===== config.mk =====
export PLATFORM = ihp-sg13g2
export DESIGN_NAME = multicycle_ctrl
export DESIGN_NICKNAME = d
export VERILOG_FILES = /design/src/rtl/multicycle_ctrl_pkg.sv /design/src/rtl/multicycle_ctrl_next_pc_class.sv /design/src/rtl/multicycle_ctrl.sv
export SDC_FILE = /design/constraint.sdc
export NUM_CORES = 1
export LEC_CHECK = 0
export ABC_AREA = 1
export BUFFER_PORTS_ARGS = -buffer_cell sg13g2_buf_2
export CORE_MARGIN = 25
export CORE_UTILIZATION = 30
export DETAILED_ROUTE_END_ITERATION = 12
export MAX_ROUTING_LAYER = Metal4
export PLACE_DENSITY = 0.64
export SYNTH_ARGS = -nofsm -noshare
export SYNTH_HDL_FRONTEND = slang
export SYNTH_SLANG_ARGS = --single-unit

===== constraint.sdc =====
create_clock -name clk -period 0.8 [get_ports clk]
set_input_delay 0.12 -clock clk [delete_from_list [all_inputs] [get_ports clk]]
set_output_delay 0.12 -clock clk [all_outputs]
set_load 0.05 [all_outputs]

===== src/rtl/multicycle_ctrl_pkg.sv =====
// Shared definitions for the multicycle control sequencer: state encoding,
// PC-select encodings, opcode constants and next-PC class encoding.
package ctrl_pkg;

    // Sequencer states, 3-bit encoding
    typedef enum logic [2:0] {
        ST_RESET  = 3'd0,
        ST_FETCH  = 3'd1,
        ST_EXEC   = 3'd2,
        ST_PC_INC = 3'd3,
        ST_PC_BR  = 3'd4,
        ST_PC_JMP = 3'd5,
        ST_HALT   = 3'd6,
        ST_ERR    = 3'd7
    } state_t;

    // PC select encodings
    localparam logic [1:0] PS_HOLD = 2'b00;
    localparam logic [1:0] PS_INC  = 2'b01;
    localparam logic [1:0] PS_BR   = 2'b10;
    localparam logic [1:0] PS_JMP  = 2'b11;

    // Opcodes with sequencing significance (opcode[3]=0 are plain ALU ops)
    localparam logic [3:0] OP_LD  = 4'b1000;
    localparam logic [3:0] OP_ST  = 4'b1001;
    localparam logic [3:0] OP_LI  = 4'b1010;
    localparam logic [3:0] OP_BZ  = 4'b1011;
    localparam logic [3:0] OP_BNZ = 4'b1100;
    localparam logic [3:0] OP_BR1 = 4'b1101;
    localparam logic [3:0] OP_BR2 = 4'b1110;
    localparam logic [3:0] OP_SYS = 4'b1111;

    // What happens to the PC after an instruction completes
    typedef enum logic [1:0] {
        CLS_INC  = 2'd0,
        CLS_BR   = 2'd1,
        CLS_JMP  = 2'd2,
        CLS_HALT = 2'd3
    } pc_class_t;

    // Loads and stores are the only instructions that touch memory in EXEC
    function automatic logic is_mem_op(input logic [3:0] op);
        return (op == OP_LD) || (op == OP_ST);
    endfunction

endpackage


===== src/rtl/multicycle_ctrl_next_pc_class.sv =====
// Combinational classifier: decides how the PC moves after the current
// instruction, whether the instruction is a memory access, and whether the
// SYS opcode carries an unsupported DA qualifier.
module ctrl_next_pc_class
    import ctrl_pkg::*;
#(
    parameter int DA_W = 4
) (
    input  logic [3:0]      opcode_i,
    input  logic [DA_W-1:0] da_i,
    input  logic            zero_flag_i,
    output logic [1:0]      cls_o,
    output logic            illegal_o,
    output logic            is_mem_o
);

    // Opcode/flag decode into a next-PC class
    always_comb begin
        cls_o     = CLS_INC;
        illegal_o = 1'b0;
        is_mem_o  = is_mem_op(opcode_i);
        if (opcode_i[3]) begin
            case (opcode_i)
                OP_BZ:          cls_o = zero_flag_i ? CLS_BR : CLS_INC;
                OP_BNZ:         cls_o = zero_flag_i ? CLS_INC : CLS_BR;
                OP_BR1, OP_BR2: cls_o = CLS_BR;
                OP_SYS: begin
                    if (da_i == '0) begin
                        cls_o = CLS_JMP;
                    end else if (da_i == '1) begin
                        cls_o = CLS_HALT;
                    end else begin
                        // Unknown SYS variant: flag it and carry on sequentially
                        cls_o     = CLS_INC;
                        illegal_o = 1'b1;
                    end
                end
                default:        cls_o = CLS_INC;
            endcase
        end
    end

endmodule


===== src/rtl/multicycle_ctrl.sv =====
// Multicycle control sequencer: RESET -> FETCH -> EXEC -> PC update -> FETCH,
// with memory wait-state handshaking, a wait timeout into a terminal ERR
// state, a sticky illegal-opcode flag and an optional retired-instruction
// counter enabled by defining MULTICYCLE_CTRL_PERF_CNT_EN.
// Handshake: in FETCH and in EXEC of a load/store, mem_req is held high and
// the access completes in the first cycle mem_ready is sampled high; the
// controller never drops mem_req before that cycle (except on timeout/reset).
// dbg_state exposes the current state for checkers and debug.
module multicycle_ctrl
    import ctrl_pkg::*;
#(
    parameter int DA_W     = 4,
    parameter int WAIT_MAX = 15,
    parameter int CNT_W    = 16
) (
    input  logic             clk,
    input  logic             reset,
    input  logic [3:0]       opcode,
    input  logic [DA_W-1:0]  DA,
    input  logic             zero_flag,
    input  logic             rw_dec,
    input  logic             mem_ready,
    output logic [1:0]       PS,
    output logic             IL,
    output logic             MM,
    output logic             RW,
    output logic             mem_req,
    output logic             done,
    output logic             err,
    output logic             illegal,
    output logic [CNT_W-1:0] instr_cnt,
    output logic [2:0]       dbg_state
);

    localparam int WAIT_W = $clog2(WAIT_MAX + 1);
    // Last tolerated wait count: one more low cycle from here is a timeout
    localparam logic [WAIT_W-1:0] WAIT_LAST = WAIT_W'(WAIT_MAX - 1);
    localparam logic [WAIT_W-1:0] WAIT_SAT  = WAIT_W'(WAIT_MAX);

    state_t            state_q, state_d;
    logic [WAIT_W-1:0] wait_q, wait_d;
    logic              illegal_q, illegal_d;

    logic [1:0]        cls_raw;
    pc_class_t         cls;
    logic              cls_illegal;
    logic              is_mem;
    logic              exec_done;

    ctrl_next_pc_class #(
        .DA_W (DA_W)
    ) u_class (
        .opcode_i    (opcode),
        .da_i        (DA),
        .zero_flag_i (zero_flag),
        .cls_o       (cls_raw),
        .illegal_o   (cls_illegal),
        .is_mem_o    (is_mem)
    );

    assign cls = pc_class_t'(cls_raw);

    // EXEC finishes when a non-memory op is seen or memory signals ready
    assign exec_done = (state_q == ST_EXEC) && (!is_mem || mem_ready);

    // Next-state, wait-counter and illegal-flag logic
    always_comb begin
        state_d   = state_q;
        wait_d    = '0;
        illegal_d = illegal_q;
        case (state_q)
            ST_RESET: state_d = ST_FETCH;
            ST_FETCH: begin
                if (mem_ready) begin
                    state_d = ST_EXEC;
                end else if (wait_q == WAIT_LAST) begin
                    state_d = ST_ERR;
                end else begin
                    wait_d = (wait_q == WAIT_SAT) ? wait_q : wait_q + WAIT_W'(1);
                end
            end
            ST_EXEC: begin
                if (exec_done) begin
                    illegal_d = illegal_q | cls_illegal;
                    case (cls)
                        CLS_BR:   state_d = ST_PC_BR;
                        CLS_JMP:  state_d = ST_PC_JMP;
                        CLS_HALT: state_d = ST_HALT;
                        default:  state_d = ST_PC_INC;
                    endcase
                end else if (wait_q == WAIT_LAST) begin
                    state_d = ST_ERR;
                end else begin
                    wait_d = (wait_q == WAIT_SAT) ? wait_q : wait_q + WAIT_W'(1);
                end
            end
            ST_PC_INC, ST_PC_BR, ST_PC_JMP: state_d = ST_FETCH;
            default: state_d = state_q;  // HALT and ERR are terminal
        endcase
    end

    // State register with asynchronous abort on reset
    always_ff @(posedge clk or posedge reset) begin
        if (reset) begin
            state_q   <= ST_RESET;
            wait_q    <= '0;
            illegal_q <= 1'b0;
        end else begin
            state_q   <= state_d;
            wait_q    <= wait_d;
            illegal_q <= illegal_d;
        end
    end

    // Datapath control outputs decoded from state and current inputs
    always_comb begin
        PS      = PS_HOLD;
        IL      = 1'b0;
        MM      = 1'b1;
        RW      = 1'b0;
        mem_req = 1'b0;
        done    = 1'b0;
        err     = 1'b0;
        case (state_q)
            ST_FETCH: begin
                mem_req = 1'b1;
                IL      = mem_ready;
            end
            ST_EXEC: begin
                MM      = 1'b0;
                mem_req = is_mem;
                RW      = rw_dec & exec_done;
            end
            ST_PC_INC: PS = PS_INC;
            ST_PC_BR:  PS = PS_BR;
            ST_PC_JMP: PS = PS_JMP;
            ST_HALT:   done = 1'b1;
            ST_ERR: begin
                done = 1'b1;
                err  = 1'b1;
            end
            default: ;
        endcase
    end

    assign illegal   = illegal_q;
    assign dbg_state = state_q;

`ifdef MULTICYCLE_CTRL_PERF_CNT_EN
    logic [CNT_W-1:0] cnt_q;

    // Retired-instruction counter; no completions happen in HALT/ERR
    always_ff @(posedge clk or posedge reset) begin
        if (reset) begin
            cnt_q <= '0;
        end else if (exec_done) begin
            cnt_q <= cnt_q + CNT_W'(1);
        end
    end

    assign instr_cnt = cnt_q;
`else
    assign instr_cnt = '0;
`endif

endmodule

After elaboration in Yosys (flattened, before gate mapping)
Index checks and enable logic that the tools add are counted.

word-level totals
  bits of input ports = 13
  bits in registers = 8
  word-level logic and storage cells = 64
  output and inout port bits = 28

operators by class
  bitwise operators = 2
  eq/ne operators = 20
  muxes and demuxes = 27
  reduce and logical (&&, ||, !) cells = 11
  add/subtract/negate cells = 1

operators by type and width
  kind                 number
  $eq 4x4->1 const B   10
  $pmux 3 s3           2
  $mux 4               4
  $eq 3x3->1 const B   4
  $mux 1               11
  $mux 3               3
  $pmux 2 s4           1
  $pmux 4 s2           1
  $eq 3x2->1 const B   2
  $mux 2               3
  $pmux 2 s3           1
  $add 4x1->4 const B  1
  $eq 2x2->1 const B   2
  $logic_not 4->1      1
  $reduce_or 2->1      2
  $reduce_or 4->1      1
  $eq 3x1->1 const B   1
  $logic_not 3->1      1
  $reduce_bool 3->1    1
  $eq 2x1->1 const B   1
  $logic_or 1x1->1     2
  $pmux 1 s2           1
  $reduce_and 2->1     1
  $and 1x1->1          1
  3 further kinds      3

Logic depth before layout (Yosys ltp)
Gate-level depths: netlist of the first run.

  word-level depth = 9
  gate-level depth with buffers = 9
  depth with buffers taken out = 9

By module
A second synthesis of the first run with hierarchy kept.

unflattened totals
  cells, all modules = 102
  area total of the unflattened synthesis = 1192.1 sq um

modules (own cells, without submodules)
  module              times used  cells an instance  area each (sq um)  seq. area each (sq um)
  multicycle_ctrl     1           79                 970.7              391.9
  ctrl_next_pc_class  1           23                 221.4              0.0

Least setup slack after synthesis of the first run
Ideal clock, no wire load.

  kind = register -> register
  start point = register state_q[0], in the netlist dbg_state[0]
  end point = register state_q[1], in the netlist dbg_state[1]
  path buffers = 0
  cell stages (with the launch flop) = 5
  setup slack = -0.414 ns
  clock period less this slack = 1.214 ns
  arrival time = 1.094 ns
  setup time = 0.120 ns
  cell sequence = dfrbpq_1 -> nand3_1 -> nor2_1 -> nor3_1 -> nand2_1

between the ends
  longest elaborated chain between the ends = 4
  elaborated cells between the ends (all ways) = 11

ends and longest elaborated chain
  element                 RTL line                                      RTL
  start, declared         multicycle_ctrl.sv:40                         state_t state_q, state_d;
  start signal, assigned  multicycle_ctrl.sv:109                        state_q <= state_d;
  $eq 3x2->1              multicycle_ctrl.sv:64, multicycle_ctrl.sv:71
  $logic_and 1x1->1       multicycle_ctrl.sv:64                         assign exec_done = (state_q == ST_EXEC) && (!is_mem || mem_ready);
  $mux 3                  multicycle_ctrl.sv:83                         if (exec_done) begin
  $pmux 3 s3              multicycle_ctrl.sv:71                         case (state_q)

Several ways; a longest one is shown, not always the timed one.
A chain may end at the register's enable or synchronous reset.

Worst setup path in the final report of the first run
  start point = register state_q[1], in the netlist dbg_state[1]
  end point = output port RW

between the ends
  longest elaborated chain between the ends = 4

ends and longest elaborated chain
  element            RTL line                                       RTL
  $eq 3x2->1 *       multicycle_ctrl.sv:64, multicycle_ctrl.sv:124
  $logic_and 1x1->1  multicycle_ctrl.sv:64
  $and 1x1->1        multicycle_ctrl.sv:132                         RW = rw_dec & exec_done;
  $mux 1 *           multicycle_ctrl.sv:124                         case (state_q)
  end, declared      multicycle_ctrl.sv:26                          output logic RW,

Every way passes the cells marked *; elsewhere a longest branch is shown, timed or not.

==> flow_metrics.tcl, run 1 <==
set metrics [dict create \
    grt_overflow 0 \
    clkPwrFrac_pct 7.8 \
    finalSetupViolCount 15 \
    antenna_cells 0 \
    synthCells 103 \
    arrival_ns 0.82 \
    rsz0062_at_grt "true" \
    io_pins 41 \
    required_ns 0.68 \
    syn_area_um2 1170 \
    hold_path.class "reg2reg" \
    maxCapViolations 0 \
    path_max_fanout 2 \
    status "finished, violations left" \
    yosysSeqAreaShare_pct 33.6 \
    rr_worst_depth 7 \
    final_antenna_net_count 0 \
    leakagePower_uw 0.129 \
    power_density_nw_per_um2 1190 \
    maxClockFrequency_mhz 1070 \
    placeableCoreArea_um2 3740 \
    tns_ns -1.43 \
    row_count 16 \
    synth.largest_area_cell "dfrbpq_1" \
    violations "setup timing" \
    die_h_um 112 \
    synthSimpleGateAreaFrac_pct 38.4 \
    internal_power_uw 1370 \
    clockBufferDepth 2 \
    synthFlopType "dfrbpq_1" \
    htree_levels 1 \
    area_delta_synth_final_pct 62.5 \
    max-vdd-ir-drop_mv 9.51 \
    cts_tree "built" \
    hold_violations 0 \
    n_tap_cell 0 \
    synth_common_cells "nand2_1 (19), buf_1 (16), inv_1 (13), nor2_1 (12)" \
    synth-compound-area-share_pct 6.69 \
    drt_iter0_markers 29 \
    grt_max_degree 9 \
    drc 0 \
    maxSlewViolCount 0 \
    antenna_found_initial 0 \
    holdPathStages 2 \
    multiInputGateArea_um2 586 \
    start_util_pct 31.2 \
    min_from "illegal" \
    synthTopCellsByArea "dfrbpq_1 (34%), nand2_1 (12%), buf_1 (10%)" \
    synth_seq_cells 8 \
    p_sw_uw 891 \
    cts_root_buf "buf_2" \
    slew_headroom_pct 91.5 \
    worst_setup_path_end_kind "output port" \
    synth_cell_type_count 21 \
    hold_end "illegal" \
    swShare_pct 39.4 \
    dp_hpwl_um 2770 \
    grt_pass1_vias 731 \
    crit_path_start_kind "flop" \
    worstSetupPathType "reg2out" \
    wl_per_cell_um 21.3 \
    clock_latency_ns 0.15 \
    tightest_slew_ns 0.213 \
    cts.sinks 8 \
    yosys_warnings 1 \
    die_area_um2 12600 \
    setup_slack_ns -0.136 \
    firstDrtPassIters 4 \
    seq_power_share_pct 30.6 \
    finalClockSkew_ns 0.00655 \
    clkTransAtPathRegs_ns 0.05 \
    synthMuxAreaShare_pct 0 \
    period_share_pct 117 \
    via_per_inst 4.66 \
    die_w_um 112 \
    final_layout_size_suffix_gt1_share_pct 37.5 \
    drv_fanout 0 \
    wl_um 3410 \
    place_congestion 0.674 \
    nFillCells 235 \
    fin_hold_ws_ns 0.300 \
    synth_comb_area_leader "simple AND/OR/NAND/NOR gates" \
    yosys.area.top_type_share_pct 33.6 \
    synth.most_common_cell "nand2_1" \
    power_frac_comb_pct 61.6 \
    period_minus_slack_ns 0.936 \
    seqCellArea_um2 397 \
    cts_made_buffers 3 \
    r2r-start "dbg_state[1]" \
    r2r-end "wait_q[3]" \
    grt_pass1_wl_um 4950 \
    track_usage_pct 5.13 \
    r2r_setup_slack_ns -0.13 \
    synth_xor_area_share_pct 2.49 \
    synth_area_per_cell_um2 11.3 \
    vias 745 \
    io_buffers 24 \
    fin_nets 174 \
]
## placed cells by master (no fill, tap or decap), drive strengths merged
| cell | Yosys | routed |
|---|---|---|
| nand2 | 22 | 22 |
| xnor2 | 2 | 2 |
| nor2b | 2 | 2 |
| o21ai | 2 | 2 |
| nand3 | 8 | 8 |
| and2 | 1 | 1 |
| nand4 | 1 | 1 |
| dfrbpq | 8 | 8 |
| tielo | 1 | 16 |
| nor2 | 12 | 12 |
| buf | 16 | 58 |
| nand2b | 1 | 1 |
| inv | 16 | 16 |
| nor3 | 5 | 5 |
| a21oi | 6 | 6 |
## power groups by stage
stage	clock [uW]	combinational [uW]	sequential, uW
floorplan	0	546	803
global placement	0	948	697
detailed placement	0	963	699
CTS	179	1180	691
global route	200	1500	699
finish	175	1390	692
## layer usage
layer / up-vias / wire length [um] / track usage (%)
Metal1: 405 / - / -
Metal4: 0 / 42 / 0
Metal5: - / 0 / -
Metal3: 12 / 1420 / 5.52
Metal2: 328 / 1950 / 9.77
## final cells by class
type | instances | share of cell area (%)
sequential | 8 | 21.0
tie | 16 | 6.12
clock buffer | 4 | 1.82
inverter | 16 | 5.36
timing repair buffer | 54 | 34.8
multi-input combinational | 62 | 30.9
## stage by stage
step           total power, uW  worst slack (ns)  area (um^2)  util, %  std cells
3_3_place_gp              1640           -0.0636         1550     41.4        147
2_1_floorplan             1350            -0.210         1300        -        118
4_1_cts                   2050            -0.130         1730     46.3        155
5_1_grt                   2390            -0.211         1900     50.6        160
3_5_place_dp              1660            -0.103         1550     41.4        147
6_report                  2260            -0.136         1900     50.6        160
## kinds of logic (layout without fill, tap and decap cells)
| family | count (synthesis) | in the layout |
|---|---|---|
| other cells | 1 | 16 |
| compound gates | 8 | 8 |
| xor+xnor | 2 | 2 |
| buf+inv | 32 | 74 |
| simple gates | 52 | 52 |
| flops | 8 | 8 |
## timing repair
item | in CTS | in global routing
pin swaps | 3 | 9
hold buffers | 0 | 0
gates resized for setup | 20 | 20
setup buffers | 4 | 7
setup endpoints to repair | 15 | 16
## flip-flops by register name, indices dropped and copies added, names as in the netlist
register and cells:
dbg_state 3, illegal 1, wait_q 4
## worst max-delay path by stage
stage / slack, ns / end / depth (start not counted) / start
floorplan: -0.21 / RW / 5 / dbg_state[1]
global placement: -0.06 / wait_q[0] / 7 / dbg_state[1]
detailed placement: -0.10 / wait_q[0] / 7 / dbg_state[1]
CTS: -0.13 / RW / 6 / dbg_state[1]
global route: -0.21 / IL / 5 / dbg_state[2]
finish: -0.14 / RW / 6 / dbg_state[1]
## worst max-delay path, cell delays in order (launching register included)
cell	delay [ns]
dfrbpq_2	0.21
inv_4	0.03
nor3_2	0.09
inv_2	0.06
a21oi_2	0.07
and2_2	0.12
buf_8	0.09
(Power assumes the default switching activity.)
==> inputs of run 2 (changes only) <==
--- a/config.mk
+++ b/config.mk
@@ -7,11 +7,11 @@
 export LEC_CHECK = 0
 export ABC_AREA = 1
 export BUFFER_PORTS_ARGS = -buffer_cell sg13g2_buf_2
-export CORE_MARGIN = 25
 export CORE_UTILIZATION = 30
 export DETAILED_ROUTE_END_ITERATION = 12
 export MAX_ROUTING_LAYER = Metal4
 export PLACE_DENSITY = 0.64
+export SKIP_LAST_GASP = 1
 export SYNTH_ARGS = -nofsm -noshare
 export SYNTH_HDL_FRONTEND = slang
 export SYNTH_SLANG_ARGS = --single-unit
==> run 2 against run 1 <==
Effect of this change: the flow still finishes with violations (setup timing); first-iteration DRC count is 14% lower; combinational power is 7% lower; wire length is 7.0% lower; clock power hardly changed; global-route usage is 1.4 points higher; via count is 1.1% lower; final area is 2.9% lower; fmax is 1.1% higher; non-clock buffer count is 3 higher; critical endpoint is now IL; largest power group unchanged.
==> flow_metrics.tcl, run 2 (synthesis gave the netlist of run 1 again) <==
set metrics [dict create \
    status "finished, violations left" \
    violations "setup timing" \
    leakagePower_uw 0.130 \
    arrival_ns 0.81 \
    final_antenna_net_count 0 \
    dp_hpwl_um 2470 \
    power_density_nw_per_um2 1170 \
    maxCapViolations 0 \
    startpoint "dbg_state[2]" \
    cts_root_buf "buf_2" \
    multiInputGateArea_um2 584 \
    r2r-end "wait_q[3]" \
    hold_violations 0 \
    fin_hold_ws_ns 0.207 \
    drc 0 \
    drv_fanout 0 \
    io_buffers 24 \
    required_ns 0.68 \
    htree_levels 1 \
    clockBufferDepth 2 \
    worstSetupPathType "reg2out" \
    clkTransAtPathRegs_ns 0.04 \
    min_from "mem_ready" \
    nFillCells 236 \
    grt_pass1_wl_um 4840 \
    firstDrtPassIters 4 \
    row_count 16 \
    final_common_cell "buf_1" \
    path_max_fanout 3 \
    metal4_usage_pct 0 \
    grt_overflow 0 \
    fin_nets 177 \
    hold_end "wait_q[1]" \
    start_util_pct 31.2 \
    track_usage_pct 6.55 \
    grt_use_metal2_pct 13.0 \
    largest_reg_flops 4 \
    busiest_layer "Metal2" \
    antenna_found_initial 0 \
    die_area_um2 9480 \
    seqCellArea_um2 397 \
    drt-metal2-wl_um 1900 \
    antenna_cells 0 \
    via_per_inst 4.52 \
    wl_per_cell_um 19.5 \
    io_pins 41 \
    n_tap_cell 0 \
    cts_made_buffers 3 \
    hold_path.class "in2reg" \
    crit_path_start_kind "flop" \
    placeableCoreArea_um2 3740 \
    vias 737 \
    wl_um 3180 \
    period_share_pct 116 \
    dp.cells 147 \
    regMostFlops "wait_q" \
    die_h_um 97.4 \
    final_layout_size_suffix_gt1_share_pct 35.6 \
    cts.sinks 8 \
    place_congestion 0.620 \
    tightest_slew_ns 0.215 \
    maxClockFrequency_mhz 1080 \
    grt_pass1_vias 783 \
    p_total_uw 2150 \
    maxSlewViolCount 0 \
    finalClockSkew_ns 0.00910 \
    max-vdd-ir-drop_mv 9.87 \
    drt_iter0_markers 25 \
    cts_tree "built" \
    grt_max_degree 9 \
    worst_setup_path_end_kind "output port" \
    postCtsHoldBufs 0 \
    clock_latency_ns 0.15 \
    final_cell_mix "buf_1 (26), buf_2 (25), nand2_1 (17)" \
    metal4_wirelength_um 18 \
    r2r_setup_slack_ns -0.10 \
    r2r-start "dbg_state[0]" \
    area_delta_synth_final_pct 57.9 \
    period_minus_slack_ns 0.926 \
    holdPathStages 4 \
    routed-wl-metal3_um 1260 \
    slew_headroom_pct 91.4 \
    finalSetupViolCount 15 \
    grt_util_metal3_pct 6.60 \
    rsz0062_at_grt "true" \
    fin_cells 163 \
    die_w_um 97.4 \
    rr_worst_depth 7 \
    setup_slack_ns -0.126 \
]
-- run 2: changes by cell type in the layout (fill, tap and decap cells not counted) --
cell / change
a21oi_2: +1
a21oi_1: -1
nand2_2: -1
nand2_1: +1
buf_2: +1
buf_1: +4
buf_16: -2
nor2_2: -1
nor2_1: +1
-- run 2: worst max path at each step --
stage	depth (start not counted)	to
2_1_floorplan	5	RW
3_3_place_gp	6	wait_q[3]
3_5_place_dp	6	wait_q[3]
4_1_cts	5	RW
5_1_grt	8	dbg_state[0]
6_report	5	IL
-- run 2: critical path, stage by stage, from the launching register on --
cell      delay, ns
dfrbpq_2       0.20
inv_2          0.03
nand3_1        0.12
buf_1          0.11
nor2_2         0.09
buf_8          0.11
-- run 2: cell type report --
cell class	count	share of cell area, %
clock buffer	4	1.87
inverter	16	5.52
multi-input combinational	62	31.7
sequential	8	21.6
tie	16	6.31
timing repair buffer	57	33.0
-- run 2: report_power, final --
| part | switching, uW | internal (uW) | total [uW] |
|---|---|---|---|
| registers | 35.5 | 655 | 690 |
| logic | 754 | 533 | 1290 |
| clock network | 86.0 | 88.0 | 174 |
| total | 875 | 1280 | 2150 |
-- run 2: what timing repair did --
action | CTS | global route
pin swaps | 4 | 4
setup endpoints to repair | 15 | 17
gates resized for setup | 24 | 5
setup buffers | 8 | 6
-- run 2: per-stage QoR --
stage	utilization, %	setup TNS (ns)	area [um^2]	setup slack, ns
2_1_floorplan	-	-1.58	1300	-0.210
3_3_place_gp	41.5	-0.391	1550	-0.0674
3_5_place_dp	41.5	-0.630	1550	-0.112
4_1_cts	47.5	-1.31	1780	-0.124
5_1_grt	49.2	-2.36	1840	-0.189
6_report	49.2	-1.33	1840	-0.126
-- run 2: routing by layer --
layer   part of all wire (%)  vias to the layer above
Metal1                     -                      414
Metal2                    60                      317
Metal3                    40                        6
Metal5                     0                        -
Metal4                  0.57                        0
==> inputs of run 3 (changes only) <==
--- a/config.mk
+++ b/config.mk
@@ -9,7 +9,6 @@
 export BUFFER_PORTS_ARGS = -buffer_cell sg13g2_buf_2
 export CORE_UTILIZATION = 30
 export DETAILED_ROUTE_END_ITERATION = 12
-export MAX_ROUTING_LAYER = Metal4
 export PLACE_DENSITY = 0.64
 export SKIP_LAST_GASP = 1
 export SYNTH_ARGS = -nofsm -noshare
==> run 3 against run 2 <==
Effect of this change: the run still ends with setup timing unresolved; first-iteration DRC count grew 24%; critical path depth did not move; clock power hardly changed; register-to-register slack is essentially flat; wire length is 0.16% lower; critical path type unchanged; largest power group unchanged; highest routed layer unchanged.
==> flow_metrics.tcl, run 3 (synthesis gave the netlist of run 1 again) <==
set metrics [dict create \
    fin_nets 177 \
    io_pins 41 \
    grt_pass1_vias 779 \
    antenna_cells 0 \
    die_h_um 97.4 \
    r2r_setup_slack_ns -0.10 \
    maxSlewViolCount 0 \
    hold_end "wait_q[1]" \
    drt_iter0_markers 31 \
    path_max_fanout 3 \
    final_common_cell "buf_1" \
    arrival_ns 0.81 \
    row_count 16 \
    largest_reg_flops 4 \
    maxCapViolations 0 \
    placed_cell_area_um2 1550 \
    antenna_found_initial 0 \
    placeableCoreArea_um2 3740 \
    area_delta_synth_final_pct 57.9 \
    dp_hpwl_um 2470 \
    finalClockSkew_ns 0.00845 \
    clockBufferDepth 2 \
    violations "setup timing" \
    final_cell_mix "buf_1 (26), buf_2 (25), nand2_1 (17)" \
    track_usage_pct 4.69 \
    r2r-start "dbg_state[0]" \
    vias 740 \
    tns_ns -1.32 \
    setup_slack_ns -0.126 \
    drc 0 \
    io_buffers 24 \
    power_density_nw_per_um2 1170 \
    firstDrtPassIters 4 \
    wl_per_cell_um 19.5 \
    place_congestion 0.495 \
    worstSetupPathType "reg2out" \
    slew_headroom_pct 91.4 \
    cts.sinks 8 \
    drv_fanout 0 \
    p_sw_uw 875 \
    start_util_pct 31.2 \
    internal_power_uw 1280 \
    die_area_um2 9480 \
    swShare_pct 40.7 \
    crit_path_start_kind "flop" \
    max-vdd-ir-drop_mv 9.88 \
    grt_pass1_wl_um 4840 \
    wl_um 3170 \
    n_tap_cell 0 \
    final_antenna_net_count 0 \
    htree_levels 1 \
    via_per_inst 4.54 \
    grt_overflow 0 \
    hold_path.class "in2reg" \
    clkTransAtPathRegs_ns 0.04 \
    min_from "mem_ready" \
    maxClockFrequency_mhz 1080 \
    rsz0062_at_grt "true" \
    power_frac_comb_pct 59.8 \
    design_area_um2 1840 \
    clock_latency_ns 0.15 \
    regMostFlops "wait_q" \
    status "finished, violations left" \
    seq_power_share_pct 32.1 \
    grt_max_degree 9 \
    finalSetupViolCount 15 \
    nFillCells 236 \
    r2r-end "wait_q[2]" \
    required_ns 0.68 \
    rr_worst_depth 7 \
    tightest_slew_ns 0.215 \
    worst_setup_path_end_kind "output port" \
    startpoint "dbg_state[2]" \
    period_share_pct 116 \
    clkPwrFrac_pct 8.1 \
    hold_violations 0 \
    leakagePower_uw 0.130 \
    cts_made_buffers 3 \
    die_w_um 97.4 \
    period_minus_slack_ns 0.926 \
    cts_root_buf "buf_2" \
    holdPathStages 4 \
    cts_tree "built" \
    postCtsHoldBufs 0 \
    final_layout_size_suffix_gt1_share_pct 35.6 \
]
==> run 3: cell counts in the layout (fill, tap and decap cells not counted) <==
No cell type changed its count.
==> run 3: power groups by stage <==
stage	logic [uW]	clock network, uW	registers [uW]
global placement	941	0	697
CTS	1210	178	690
detailed placement	956	0	698
floorplan	546	0	803
finish	1290	173	690
global route	1380	190	696
==> run 3: layout make-up <==
class | instances | area [um^2] | share of cell area (%)
clock buffers | 4 | 34.5 | 1.87
flip-flops and latches | 8 | 397 | 21.6
inverters | 16 | 102 | 5.52
multi-input cells | 62 | 584 | 31.7
repair buffers | 57 | 608 | 33.0
tie cells | 16 | 116 | 6.31
==> run 3: critical path, cell delays in order (launching register included) <==
cell and delay (ns):
dfrbpq_2 0.20, inv_2 0.03, nand3_1 0.12, buf_1 0.11, nor2_2 0.09, buf_8 0.11
==> run 3: worst max path at each step <==
stage                         to  cells past startpoint
CTS                           RW                      5
finish                        IL                      5
global placement       wait_q[3]                      6
floorplan                     RW                      5
global route        dbg_state[0]                      8
detailed placement     wait_q[3]                      6
==> run 3: metal layers <==
metal / global-route usage [%] / up-vias / routed length, um
Metal3: 6.60 / 10 / 1250
Metal4: 0 / 0 / 26
Metal2: 13.0 / 317 / 1890
Metal1: - / 413 / -
Metal5: 0 / - / 0
==> run 3: timing repair <==
item,in CTS,in global routing
resized for setup,24,5
pin swaps,4,4
endpoints found under the setup margin,15,17
setup buffers,8,6
hold endpoints to repair,0,0
==> run 3: through the flow <==
stage | total power [uW] | cells | hold slack [ns] | worst slack, ns | utilization [%]
CTS | 2080 | 159 | 0.200 | -0.124 | 47.5
floorplan | 1350 | 118 | 0.296 | -0.210 | -
finish | 2150 | 163 | 0.207 | -0.126 | 49.2
global placement | 1640 | 147 | 0.292 | -0.0674 | 41.5
global route | 2260 | 163 | 0.224 | -0.189 | 49.2
detailed placement | 1650 | 147 | 0.290 | -0.112 | 41.5
